[src/rtl/rom_fetch_seq_pkg.sv]
// Shared types and defaults for the ROM fetch sequencer.
package rom_fetch_seq_pkg;

  localparam int unsigned DefAddrW = 4;
  localparam int unsigned DefDataW = 32;

  // Encodings are fixed so that state can be compared against external traces.
  typedef enum logic [1:0] {
    StIdle  = 2'd0,
    StRun   = 2'd1,
    StDrain = 2'd2
  } state_e;

endpackage

[src/rtl/rom_fetch_seq_if.sv]
// Word-pair output stream with valid/ready handshake.
interface rom_fetch_seq_if #(
  parameter int unsigned DATA_W = 32
) ();

  logic [DATA_W-1:0] dato_a;
  logic [DATA_W-1:0] dato_b;
  logic              out_valid;
  logic              out_ready;

  modport master (
    output dato_a,
    output dato_b,
    output out_valid,
    input  out_ready
  );

  modport slave (
    input  dato_a,
    input  dato_b,
    input  out_valid,
    output out_ready
  );

endinterface

[src/rtl/rom_fetch_seq.sv]
// Address sequencer and output register stage for a dual-read ROM.
// Reads ptr and ptr+1 each load and streams the registered pair downstream.
module rom_fetch_seq
  import rom_fetch_seq_pkg::*;
#(
  parameter int unsigned ADDR_W = DefAddrW,
  parameter int unsigned DATA_W = DefDataW
) (
  input  logic              clk,
  input  logic              rst_n,
  input  logic              start,
  input  logic              abort,
  input  logic [ADDR_W-1:0] base_addr,
  input  logic [ADDR_W:0]   count,
  output logic [ADDR_W-1:0] Dir1,
  output logic [ADDR_W-1:0] Dir2,
  input  logic [DATA_W-1:0] DatoL1,
  input  logic [DATA_W-1:0] DatoL2,
  output logic              busy,
  output logic              done,
  rom_fetch_seq_if.master   out_if
);

  localparam logic [ADDR_W:0] RemainOne = {{ADDR_W{1'b0}}, 1'b1};

  state_e            state_q, state_d;
  logic [ADDR_W-1:0] ptr_q, ptr_d;
  logic [ADDR_W:0]   remain_q, remain_d;
  logic [DATA_W-1:0] dato_a_q, dato_a_d;
  logic [DATA_W-1:0] dato_b_q, dato_b_d;
  logic              valid_q, valid_d;
  logic              done_q, done_d;
  logic              load;

  // Output slot is free when empty or being consumed this cycle.
  assign load = (state_q == StRun) && (!valid_q || out_if.out_ready);

  // Next-state, pointer and output-register update.
  always_comb begin
    state_d  = state_q;
    ptr_d    = ptr_q;
    remain_d = remain_q;
    dato_a_d = dato_a_q;
    dato_b_d = dato_b_q;
    valid_d  = valid_q;
    done_d   = 1'b0;
    unique case (state_q)
      StIdle: begin
        // A zero-length burst completes immediately without leaving idle.
        if (start) begin
          if (count != '0) begin
            ptr_d    = base_addr;
            remain_d = count;
            state_d  = StRun;
          end else begin
            done_d = 1'b1;
          end
        end
      end
      StRun: begin
        if (abort) begin
          valid_d = 1'b0;
          state_d = StIdle;
        end else if (load) begin
          dato_a_d = DatoL1;
          dato_b_d = DatoL2;
          valid_d  = 1'b1;
          ptr_d    = ptr_q + ADDR_W'(2);
          remain_d = remain_q - RemainOne;
          if (remain_q == RemainOne) begin
            state_d = StDrain;
          end
        end
      end
      StDrain: begin
        if (abort) begin
          valid_d = 1'b0;
          state_d = StIdle;
        end else if (!valid_q || out_if.out_ready) begin
          valid_d = 1'b0;
          done_d  = 1'b1;
          state_d = StIdle;
        end
      end
      default: state_d = StIdle;
    endcase
  end

  // State and datapath registers.
  always_ff @(posedge clk or negedge rst_n) begin
    if (!rst_n) begin
      state_q  <= StIdle;
      ptr_q    <= '0;
      remain_q <= '0;
      dato_a_q <= '0;
      dato_b_q <= '0;
      valid_q  <= 1'b0;
      done_q   <= 1'b0;
    end else begin
      state_q  <= state_d;
      ptr_q    <= ptr_d;
      remain_q <= remain_d;
      dato_a_q <= dato_a_d;
      dato_b_q <= dato_b_d;
      valid_q  <= valid_d;
      done_q   <= done_d;
    end
  end

  assign Dir1             = ptr_q;
  assign Dir2             = ptr_q + 1'b1;
  assign busy             = (state_q != StIdle);
  assign done             = done_q;
  assign out_if.dato_a    = dato_a_q;
  assign out_if.dato_b    = dato_b_q;
  assign out_if.out_valid = valid_q;

endmodule

[src/flat_wrapper.sv]
// flat-port wrapper written by rule: the top's interface ports become plain ports
module rom_fetch_seq_flat import rom_fetch_seq_pkg::*;
#(
  parameter int unsigned ADDR_W = DefAddrW,
  parameter int unsigned DATA_W = DefDataW
)
  (clk, rst_n, start, abort, base_addr, count, Dir1, Dir2, DatoL1, DatoL2, busy, done, out_if_dato_a, out_if_dato_b, out_if_out_valid, out_if_out_ready);
  rom_fetch_seq_if #(.DATA_W(DATA_W)) out_if_i ();
  input  logic clk;
  input  logic rst_n;
  input  logic start;
  input  logic abort;
  input  logic [ADDR_W-1:0] base_addr;
  input  logic [ADDR_W:0] count;
  output logic [ADDR_W-1:0] Dir1;
  output logic [ADDR_W-1:0] Dir2;
  input  logic [DATA_W-1:0] DatoL1;
  input  logic [DATA_W-1:0] DatoL2;
  output logic busy;
  output logic done;
  output wire logic [$bits(out_if_i.dato_a)-1:0] out_if_dato_a;
  output wire logic [$bits(out_if_i.dato_b)-1:0] out_if_dato_b;
  output wire logic [$bits(out_if_i.out_valid)-1:0] out_if_out_valid;
  input wire logic [$bits(out_if_i.out_ready)-1:0] out_if_out_ready;
  assign out_if_dato_a = out_if_i.dato_a;
  assign out_if_dato_b = out_if_i.dato_b;
  assign out_if_out_valid = out_if_i.out_valid;
  assign out_if_i.out_ready = out_if_out_ready;
  rom_fetch_seq #(.ADDR_W(ADDR_W), .DATA_W(DATA_W)) u_core (.clk(clk), .rst_n(rst_n), .start(start), .abort(abort), .base_addr(base_addr), .count(count), .Dir1(Dir1), .Dir2(Dir2), .DatoL1(DatoL1), .DatoL2(DatoL2), .busy(busy), .done(done), .out_if(out_if_i));
endmodule
[config.mk]
export PLATFORM = ihp-sg13g2
export DESIGN_NAME = rom_fetch_seq_flat
export DESIGN_NICKNAME = d
export VERILOG_FILES = /design/src/rtl/rom_fetch_seq_pkg.sv /design/src/rtl/rom_fetch_seq_if.sv /design/src/rtl/rom_fetch_seq.sv /design/src/flat_wrapper.sv
export SDC_FILE = /design/constraint.sdc
export NUM_CORES = 1
export LEC_CHECK = 0
export ABC_AREA = 1
export BUFFER_PORTS_ARGS = -buffer_cell sg13g2_buf_1
export CAP_MARGIN = 0
export CORE_MARGIN = 22
export CORE_UTILIZATION = 53
export DETAILED_ROUTE_END_ITERATION = 8
export PLACE_DENSITY_LB_ADDON = 0.08
export SYNTH_ARGS = -nofsm -noshare
export SYNTH_HDL_FRONTEND = slang
export SYNTH_SLANG_ARGS = --single-unit
[constraint.sdc]
create_clock -name clk -period 2 [get_ports clk]
set_input_delay 0.4 -clock clk [delete_from_list [all_inputs] [get_ports clk]]
set_output_delay 0.4 -clock clk [all_outputs]
set_load 0.02 [all_outputs]
==> results, run 1 <==
- The row count is 28.
- The global-route wire length before repair is 18.8 mm.
- For this run, the number of Yosys warnings is 1.
- The number of H-tree levels is 4.
- Global routing finished with a remaining overflow of 0.
- The post-CTS setup buffer count is 0.
- STA classifies the critical path startpoint as a flip-flop.
- The routed wire length is 12.4 mm.
- For this run, the register share of the synthesized area comes to 0.617.
- The flop and latch count out of synthesis is 77.
- The max-fanout violation count is 1.
- Clock tree synthesis selected as its root buffer the cell sg13g2_buf_4.
- The synthesized netlist contains 22 unique library cells.
- For the worst setup path, the data required time is 1600 ps.
- After technology mapping, the gate count stands at 251.
- The setup violation total in the final timing report is 0.
- The path type of the worst setup path is reg -> out.
- The biggest area consumer among synthesized cells is sg13g2_dfrbpq_1.
- A synthesized cell averages 24.4 um2.
- The final hold violation count is 0.
- The highest layer touched by signal routing is Metal4.
- The number of CTS-inserted buffers is 17.
- The path class of the lowest-slack min-delay path is in -> reg.
- Measured against its own limit, the worst slew margin works out to 0.902.
- The power density relative to cell area is 848 mW/mm2.
- The net count of the finished layout is 518.
- The later-pin clock latency in the skew report is 330 ps.
- The die is 151 um wide.
- 0 antenna diodes ended up in the layout.
- Clock-pin slew was measured on the worst setup and hold paths at 30 ps.
- The total DRC errors in the routed layout is 0.
- The detailed router finished its first iteration with 90 violations.
- The antenna violation net count after detailed routing is 0.
- 153 I/O pins were placed.
- The number of global-route vias before repair is 2,658.
- The total via count after detailed routing is 2,351.
- Grouping stages by cell kind, the critical path spends the most delay in flip-flops.
- The post-layout minimum cycle time is 1360 ps.
- For this configuration, the core starts out at a cell density of 0.540.
- The max-slew violation count was 0.
- Tap insertion was completed with 0 tapcells.
- The final weighted congestion in routability-driven placement is 0.571.
- The final reports fail on max-fanout violations.
- In the layout the commonest cells are sg13g2_buf_1 (175), sg13g2_dfrbpq_1 (77), sg13g2_mux2_1 (64).
- Data arrives at the worst endpoint at 960 ps.
- For the final database, setup skew stands at 2.73 ps.
- The worst setup path is captured at an output pin.
- The Metal3 wire length is 5.74 mm.
- The worst voltage drop across the vdd grid is 7.07 mV.
- From synthesis to final layout, the design area changed by 22.6%.
- The portion of synthesized cell area occupied by the leading cell type is 0.617.
- Of the available clock period, the critical path in the final layout requires 0.682.
- For the pin with the worst max-slew slack, the measured transition is 245 ps.
- Setup repair after global routing left no endpoint under its margin.
- The floorplan die area is 0.0229 mm2.
- The average vias per placed instance is 5.33.
- The flow ran to the end, but the final reports show violations.
- The number of gates resized after CTS was 0.
- The static leakage power is 290 nW.
- The detailed router put a total of 6.56 mm of wire on Metal2.
- The fraction of final layout cells sized beyond drive strength 1 is 0.0703.
- Setup total negative slack on the finished layout was measured at 0 ps.
- Entering global routing, the biggest net connects 17 pins.
- The global routing usage summed across all routing layers is 0.0753.
- The critical path's largest stage delay is 270 ps.
- The count of maximum capacitance violations is 0.
- The initial antenna violation count is 0.
- The slowest stage of the critical path is the sg13g2_dfrbpq_1 cell.
- Timing would allow up to 733 MHz.
- The synthesized area is 0.00612 mm2.
- The number of sinks handled by clock tree synthesis is 77.
- The critical path goes through nand3_1 > xnor2_1 > buf_1.
- The synthesized netlist net count is 329.
- The clock tree from TritonCTS is done.
- The largest buffer count on any clock path is 2.
- Leaving out fill and tap cells, the most frequent cell in the layout is sg13g2_buf_1.
- Yosys attributes the largest share of cell area to sg13g2_dfrbpq_1 (62%), sg13g2_mux2_1 (19%), sg13g2_buf_16 (5.2%).
- The pre-antenna-repair detailed-routing pass consisted of 4 iterations.
- The overall die height is 151 um.
- The floorplan step defined a core boundary enclosing 0.0113 mm2.
- The number of buffers and inverters on the critical path is 1.
- Detailed placement ended at an HPWL of 10.5 mm.
- The largest driver fanout on the critical path is 8.
- During placement, the flow inserted port buffers numbering 152.
- Hold repair after CTS inserted 0 buffers.
- Dividing the detail-routed wire length by the instance count gives 28.1 um.
- The final total power is 6.36 mW.
- The routed length on Metal4 is 102 um.
[metal layers]
| metal | up-vias | global-route usage |
|---|---|---|
| Metal4 | 0 | 0 |
| Metal1 | 1286 | - |
| Metal3 | 18 | 0.123 |
| Metal5 | - | 0 |
| Metal2 | 1047 | 0.186 |
[cells in the mapped netlist (all sizes together)]
library cell  instances
nand2                37
buf                   9
xnor2                 4
nand2b                3
inv                  13
nor2                 13
nand3                 5
nand4                 1
a22oi                 1
o21ai                 8
mux2                 64
xor2                  1
nor2b                 5
dfrbpq               77
nor3                  1
a21oi                 9
[where the power goes]
part | internal (mW) | switching, mW
sequential | 3.13 | 0.282
combinational | 0.861 | 1.10
clock | 0.606 | 0.382
total | 4.60 | 1.77
[layout make-up]
class	instances	area, um2
fillers	548	3830
inverters	13	81.6
clock inverters	3	16.3
repair buffers	179	1310
flip-flops and latches	77	3770
clock buffers	17	392
multi-input cells	152	1930
[worst reg2reg max path, stage by stage (launching register included)]
cell and delay, ps:
sg13g2_dfrbpq_1 230, sg13g2_inv_4 40, sg13g2_nand2_2 100, sg13g2_nor2_2 120, sg13g2_nand2_2 160, sg13g2_buf_2 190, sg13g2_buf_1 190, sg13g2_mux2_1 180
[stage by stage]
stage	std cells	instance area, um2	util	hold WS (ps)	setup slack (ps)
global route	441	7500	0.662	225	519
global placement	421	7090	0.626	296	590
floorplan	251	6120	-	279	981
detailed placement	421	7090	0.626	303	563
finish	441	7500	0.662	243	636
CTS	441	7500	0.662	236	616
[logic make-up after synthesis]
| kind of cell | count (synthesis) | share of synthesized area |
|---|---|---|
| DFF | 77 | 0.617 |
| and+or+nand+nor | 65 | 0.0866 |
| muxes | 64 | 0.190 |
| buffers and inverters | 22 | 0.0679 |
| AOI/OAI and AO/OA | 18 | 0.0270 |
| xor gates and xnor gates | 5 | 0.0119 |
[registers in the layout (all words and copies together), names as in the netlist]
name	flops
u_core.out_if.dato_a	32
u_core.state_q	2
u_core.out_if.dato_b	32
u_core.out_if.out_valid	1
u_core.Dir1	4
u_core.remain_q	5
u_core.done	1
[path summary, 6_finish.rpt]
check / endpoint / slack [ps] / startpoint / cells past startpoint
worst max-delay path: Dir2[3] / 640 / u_core.Dir1[1]$_DFFE_PN0P_ / 3
worst min-delay path: u_core.done$_DFF_PN0_ / 240 / start / 3
worst max register to register: u_core.out_if.dato_b[5]$_DFFE_PN0P_ / 700 / u_core.state_q[1]$_DFFE_PN0P_ / 7
worst min register to register: u_core.remain_q[2]$_DFFE_PN0P_ / 310 / u_core.remain_q[2]$_DFFE_PN0P_ / 2
max in group asynchronous: u_core.out_if.dato_b[13]$_DFFE_PN0P_ / 1120 / rst_n / 4
min in group asynchronous: u_core.out_if.dato_a[14]$_DFFE_PN0P_ / 380 / rst_n / 1
Note: power is estimated with default switching activity, not from simulation.
==> run 2: changes to the inputs <==
--- a/config.mk
+++ b/config.mk
@@ -5,11 +5,11 @@
 export SDC_FILE = /design/constraint.sdc
 export NUM_CORES = 1
 export LEC_CHECK = 0
-export ABC_AREA = 1
+export ABC_AREA = 0
 export BUFFER_PORTS_ARGS = -buffer_cell sg13g2_buf_1
 export CAP_MARGIN = 0
 export CORE_MARGIN = 22
-export CORE_UTILIZATION = 53
+export CORE_UTILIZATION = 44
 export DETAILED_ROUTE_END_ITERATION = 8
 export PLACE_DENSITY_LB_ADDON = 0.08
 export SYNTH_ARGS = -nofsm -noshare
==> constraint.sdc (replaced) <==
create_clock -name clk -period 1.2 [get_ports clk]
set_input_delay 0.24 -clock clk [delete_from_list [all_inputs] [get_ports clk]]
set_output_delay 0.24 -clock clk [all_outputs]
set_load 0.02 [all_outputs]
==> results, run 2 <==
- The kind of start point of the critical path is a flip-flop (unchanged).
- Most frequent cells in the layout: sg13g2_buf_1 (181), sg13g2_dfrbpq_1 (75), sg13g2_mux2_1 (64) (was sg13g2_buf_1 (175), sg13g2_dfrbpq_1 (77), sg13g2_mux2_1 (64)).
- The clock-pin slew of the registers on the worst-case setup and hold paths is 30 ps (about the same).
- The dominant synthesized flop cell is sg13g2_dfrbpq_1 (unchanged).
- The count of boundary I/O pins is 153 (unchanged).
- Top cells by instance count after synthesis: sg13g2_dfrbpq_1 (77), sg13g2_mux2_1 (64), sg13g2_nand2_1 (15), sg13g2_o21ai_1 (14) (was sg13g2_dfrbpq_1 (77), sg13g2_mux2_1 (64), sg13g2_nand2_1 (33), sg13g2_inv_1 (11), sg13g2_nor2_1 (10)).
- Status: complete, but fails checks (unchanged).
- The total via count after detailed routing is 2,398 (was 2,351).
- The final period utilization is 0.946.
- The area of the multi-input gates was 0.00192 mm2 (was 0.00193 mm2).
- The number of CTS-inserted buffers was 17 (unchanged).
- The signed area change from the synthesized netlist to the final layout is 26.8% (was 22.6%).
- The maximum clock skew at final layout is 4.88 ps (was 2.73 ps).
- The later-pin clock latency in the skew report came to 330 ps (about the same).
- The largest net degree at the start of global routing is 17 (unchanged).
- The synthesized area is 0.00597 mm2 (was 0.00612 mm2).
- The share of total power in the clock network is 0.172 (was 0.155).
- The share of power burned in combinational logic was 0.267 (was 0.309).
- The antenna diode count was 0 (unchanged).
- The average vias per placed instance is 5.46 (was 5.33).
- The number of global-route vias before repair is 2,651 (was 2,658).
- The largest driver fanout on the critical path is 4 (was 8).
- The simple-gate share of the synthesized area was 0.0735 (was 0.0866).
- The portion of synthesized cell area occupied by the leading cell type is 0.632 (was 0.617).
- The count of maximum capacitance violations is 0 (unchanged).
- The post-layout instance count excluding filler cells came to 439 (was 441).
- The clock tree from TritonCTS is done (unchanged).
- The path class of the lowest-slack min-delay path is in -> reg (unchanged).
- The total core area is 0.0132 mm2 (was 0.0113 mm2).
- The headroom to the max-slew limit is 0.919 (was 0.902).
- The net switching power is 2.49 mW (was 1.77 mW).
- The mean cell area of the mapped netlist is 25.3 um2 (was 24.4 um2).
- The number of optimization iterations in the first detailed-route pass is 4 (unchanged).
- The overall die height is 161 um (was 151 um).
- The global-route wire length before repair is 19.5 mm (was 18.8 mm).
- Violations in the final reports: max-fanout violations (unchanged).
- The worst voltage drop across the vdd grid was 14.6 mV (was 7.07 mV).
- The starting density of the core is 0.453 (was 0.540).
- The initial antenna violation count is 0 (unchanged).
- The sum of routed wire segments on Metal2 is 7.09 mm (was 6.56 mm).
- The tap cell count came to 0 (unchanged).
- The overall die width is 161 um (was 151 um).
- The sequential area share after synthesis is 0.632 (was 0.617).
- The critical path endpoint category is an output pin (unchanged).
- The critical path arrival came to 900 ps (was 960 ps).
- The cell with the most instances after synthesis is sg13g2_dfrbpq_1 (unchanged).
- The net count of the finished layout was 516 (was 518).
- The row count is 30 (was 28).
- Top cells by area, synth: sg13g2_dfrbpq_1 (63%), sg13g2_mux2_1 (19%), sg13g2_buf_8 (3.2%) (was sg13g2_dfrbpq_1 (62%), sg13g2_mux2_1 (19%), sg13g2_buf_16 (5.2%)).
- The power density relative to cell area is 1270 mW/mm2 (was 848 mW/mm2).
- The count of buffering cells on the critical path with inverters included is 2 (was 1).
- The maximum clock rate is 881 MHz.
- The flop and latch count out of synthesis is 77 (unchanged).
- The synthesized netlist net count is 314 (was 329).
- The total global routing overflow is 0 (unchanged).
- The largest family of logic cells by synthesized area is multiplexers (unchanged).
- The critical path's largest stage delay is 200 ps (was 270 ps).
- The number of cells produced by synthesis is 236 (was 251).
- The multiplexer share of the synthesized area is 0.194 (was 0.190).
- The buffer type at the clock tree root was sg13g2_buf_4 (unchanged).
- Setup repair after global routing missed its margin: yes (was no).
- The post-detailed-placement half-perimeter wirelength is 10.7 mm (was 10.5 mm).
- The number of filler cells placed in the layout is 695 (was 548).
- The routed wire length came to 13.0 mm (was 12.4 mm).
- The setup violation total in the final timing report is 0 (unchanged).
- The routed length on Metal4 is 18 um (was 102 um).
- The post-layout minimum cycle time is 1140 ps.
- The share of the synthesized area in compound gates (AO/OA/AOI/OAI) is 0.0440 (was 0.0270).
- The number of DRC violations after detailed-routing iteration 0 is 97 (was 90).
- The floorplan die area is 0.0258 mm2 (was 0.0229 mm2).
- The number of different library cells in the post-synthesis netlist was 27 (was 22).
- The static leakage power came to 398 nW (was 290 nW).
- The slew at the pin closest to its max-slew limit is 204 ps (was 245 ps).
- The leading cell type in the layout, fill and taps excluded is sg13g2_buf_1 (unchanged).
- The number of placed cells counting well taps is 414 (was 421).
- The max-slew violation count is 0 (unchanged).
- The fraction of final layout cells sized beyond drive strength 1 is 0.0911 (was 0.0703).
- The mean routed wirelength per cell came to 29.6 um (was 28.1 um).
- The internal portion of total power came to 7.13 mW (was 4.60 mW).
- The Metal3 wire length is 5.87 mm (was 5.74 mm).
- The antenna violation net count after detailed routing is 0 (unchanged).
- The total DRC errors in the routed layout was 0 (unchanged).
- The biggest area consumer among synthesized cells is sg13g2_dfrbpq_1 (unchanged).
- The largest buffer count on any clock path is 2 (unchanged).
- The share of total power consumed by net switching is 0.259 (was 0.278).
- The final total power came to 9.62 mW (was 6.36 mW).
- The final hold violation count is 0 (unchanged).
- The cell family with the largest share of critical-path delay is buffers and inverters (was flip-flops).
- The critical path data required time is 960 ps (was 1600 ps).
- The final weighted congestion in routability-driven placement was 0.570 (was 0.571).
- The global routing usage summed across all routing layers was 0.0690 (was 0.0753).
- The max-fanout violation count is 1 (unchanged).
- Cell Chain, Critical Path: buf_2 > nand2_1 > xnor2_1 > buf_1 (was nand3_1 > xnor2_1 > buf_1).
- The combined flip-flop and latch cell area is 0.00378 mm2 (was 0.00377 mm2).
- The number of sinks handled by clock tree synthesis is 77 (unchanged).
- The part of the power in registers came to 0.560 (was 0.536).
- The cell with the largest stage delay on the worst path is sg13g2_dfrbpq_2 (was sg13g2_dfrbpq_1).
- The number of warnings reported in the yosys synthesis log came to 1 (unchanged).
- The parity-gate share of the synthesized area counting xor and xnor cells is 0.00729 (was 0.0119).
- The path type of the worst setup path was reg -> out (unchanged).
- The count of buffers from port buffering is 152 (unchanged).
- The number of H-tree levels is 4 (unchanged).
run 2: cell count changes in the layout (fill, tap and decap cells not counted), moves of 3 or more:
cell	delta
sg13g2_nand3b_1	+4
sg13g2_nor2_1	-3
sg13g2_or2_1	+3
sg13g2_o21ai_1	+6
sg13g2_buf_2	+8
sg13g2_inv_1	-4
sg13g2_buf_1	+6
sg13g2_nand2_1	-19
sg13g2_a22oi_1	+3
sg13g2_nand2_2	-3
run 2: kinds of logic after synthesis:
group,Yosys count
and+or+nand+nor,47
buffers and inverters,18
xor gates and xnor gates,3
muxes,64
AOI/OAI and AO/OA,27
DFF,77
run 2: area by class of cell:
cell class | instances | area share
clock buffer | 17 | 0.0517
timing repair buffer | 194 | 0.190
inverter | 7 | 0.00503
multi-input combinational | 141 | 0.253
sequential | 77 | 0.498
clock inverter | 3 | 0.00216
run 2: worst reg2reg max path: stages (launching register included):
cell and delay (ps):
sg13g2_dfrbpq_1 190, sg13g2_nand2b_2 140, sg13g2_nor3_2 110, sg13g2_buf_2 140, sg13g2_buf_1 190, sg13g2_mux2_1 200
run 2: final timing paths:
check / start / end / slack [ps] / depth (start not counted)
min in group asynchronous: rst_n / u_core.out_if.dato_b[29]$_DFFE_PN0P_ / 300 / 2
hold / removal: base_addr[0] / u_core.Dir1[0]$_DFFE_PN0P_ / 90 / 3
max in group asynchronous: rst_n / u_core.out_if.dato_b[1]$_DFFE_PN0P_ / 610 / 3
hold reg to reg: u_core.out_if.out_valid$_DFFE_PN0P_ / u_core.out_if.out_valid$_DFFE_PN0P_ / 310 / 2
setup / recovery: u_core.Dir1[1]$_DFFE_PN0P_ / Dir2[2] / 60 / 4
setup reg to reg: u_core.state_q[1]$_DFFE_PN0P_ / u_core.out_if.dato_a[27]$_DFFE_PN0P_ / 110 / 5
run 2: power by group through the flow:
stage | clock network [mW] | registers, mW | logic, mW
4_1_cts | 1.71 | 5.42 | 2.59
3_5_place_dp | 0 | 5.44 | 2.57
3_3_place_gp | 0 | 5.42 | 2.55
6_report | 1.66 | 5.39 | 2.57
5_1_grt | 1.80 | 5.50 | 2.80
2_1_floorplan | 0 | 6.00 | 1.02
run 2: what timing repair did:
action	in CTS	in global routing
hold buffers	0	0
resized for setup	4	4
endpoints found under the setup margin	1	3
setup buffers	1	4
pin swaps	1	1
run 2: routing by layer:
metal,GRT usage,up-vias,part of all wire
Metal4,0,0,0.0014
Metal1,-,1293,-
Metal3,0.110,7,0.45
Metal5,0,-,0
Metal2,0.173,1098,0.55
run 2: per-stage QoR:
stage / area, um2 / setup WS [ps] / TNS, ps / hold WS, ps / utilization
2_1_floorplan: 5970 / 224 / 0 / 293 / -
3_3_place_gp: 7110 / 66.2 / 0 / 298 / 0.540
3_5_place_dp: 7110 / 52.0 / 0 / 307 / 0.540
4_1_cts: 7530 / 4.34 / 0 / 73.5 / 0.572
5_1_grt: 7580 / -12.7 / -20.6 / 59.2 / 0.575
6_report: 7580 / 64.7 / 0 / 85.1 / 0.575
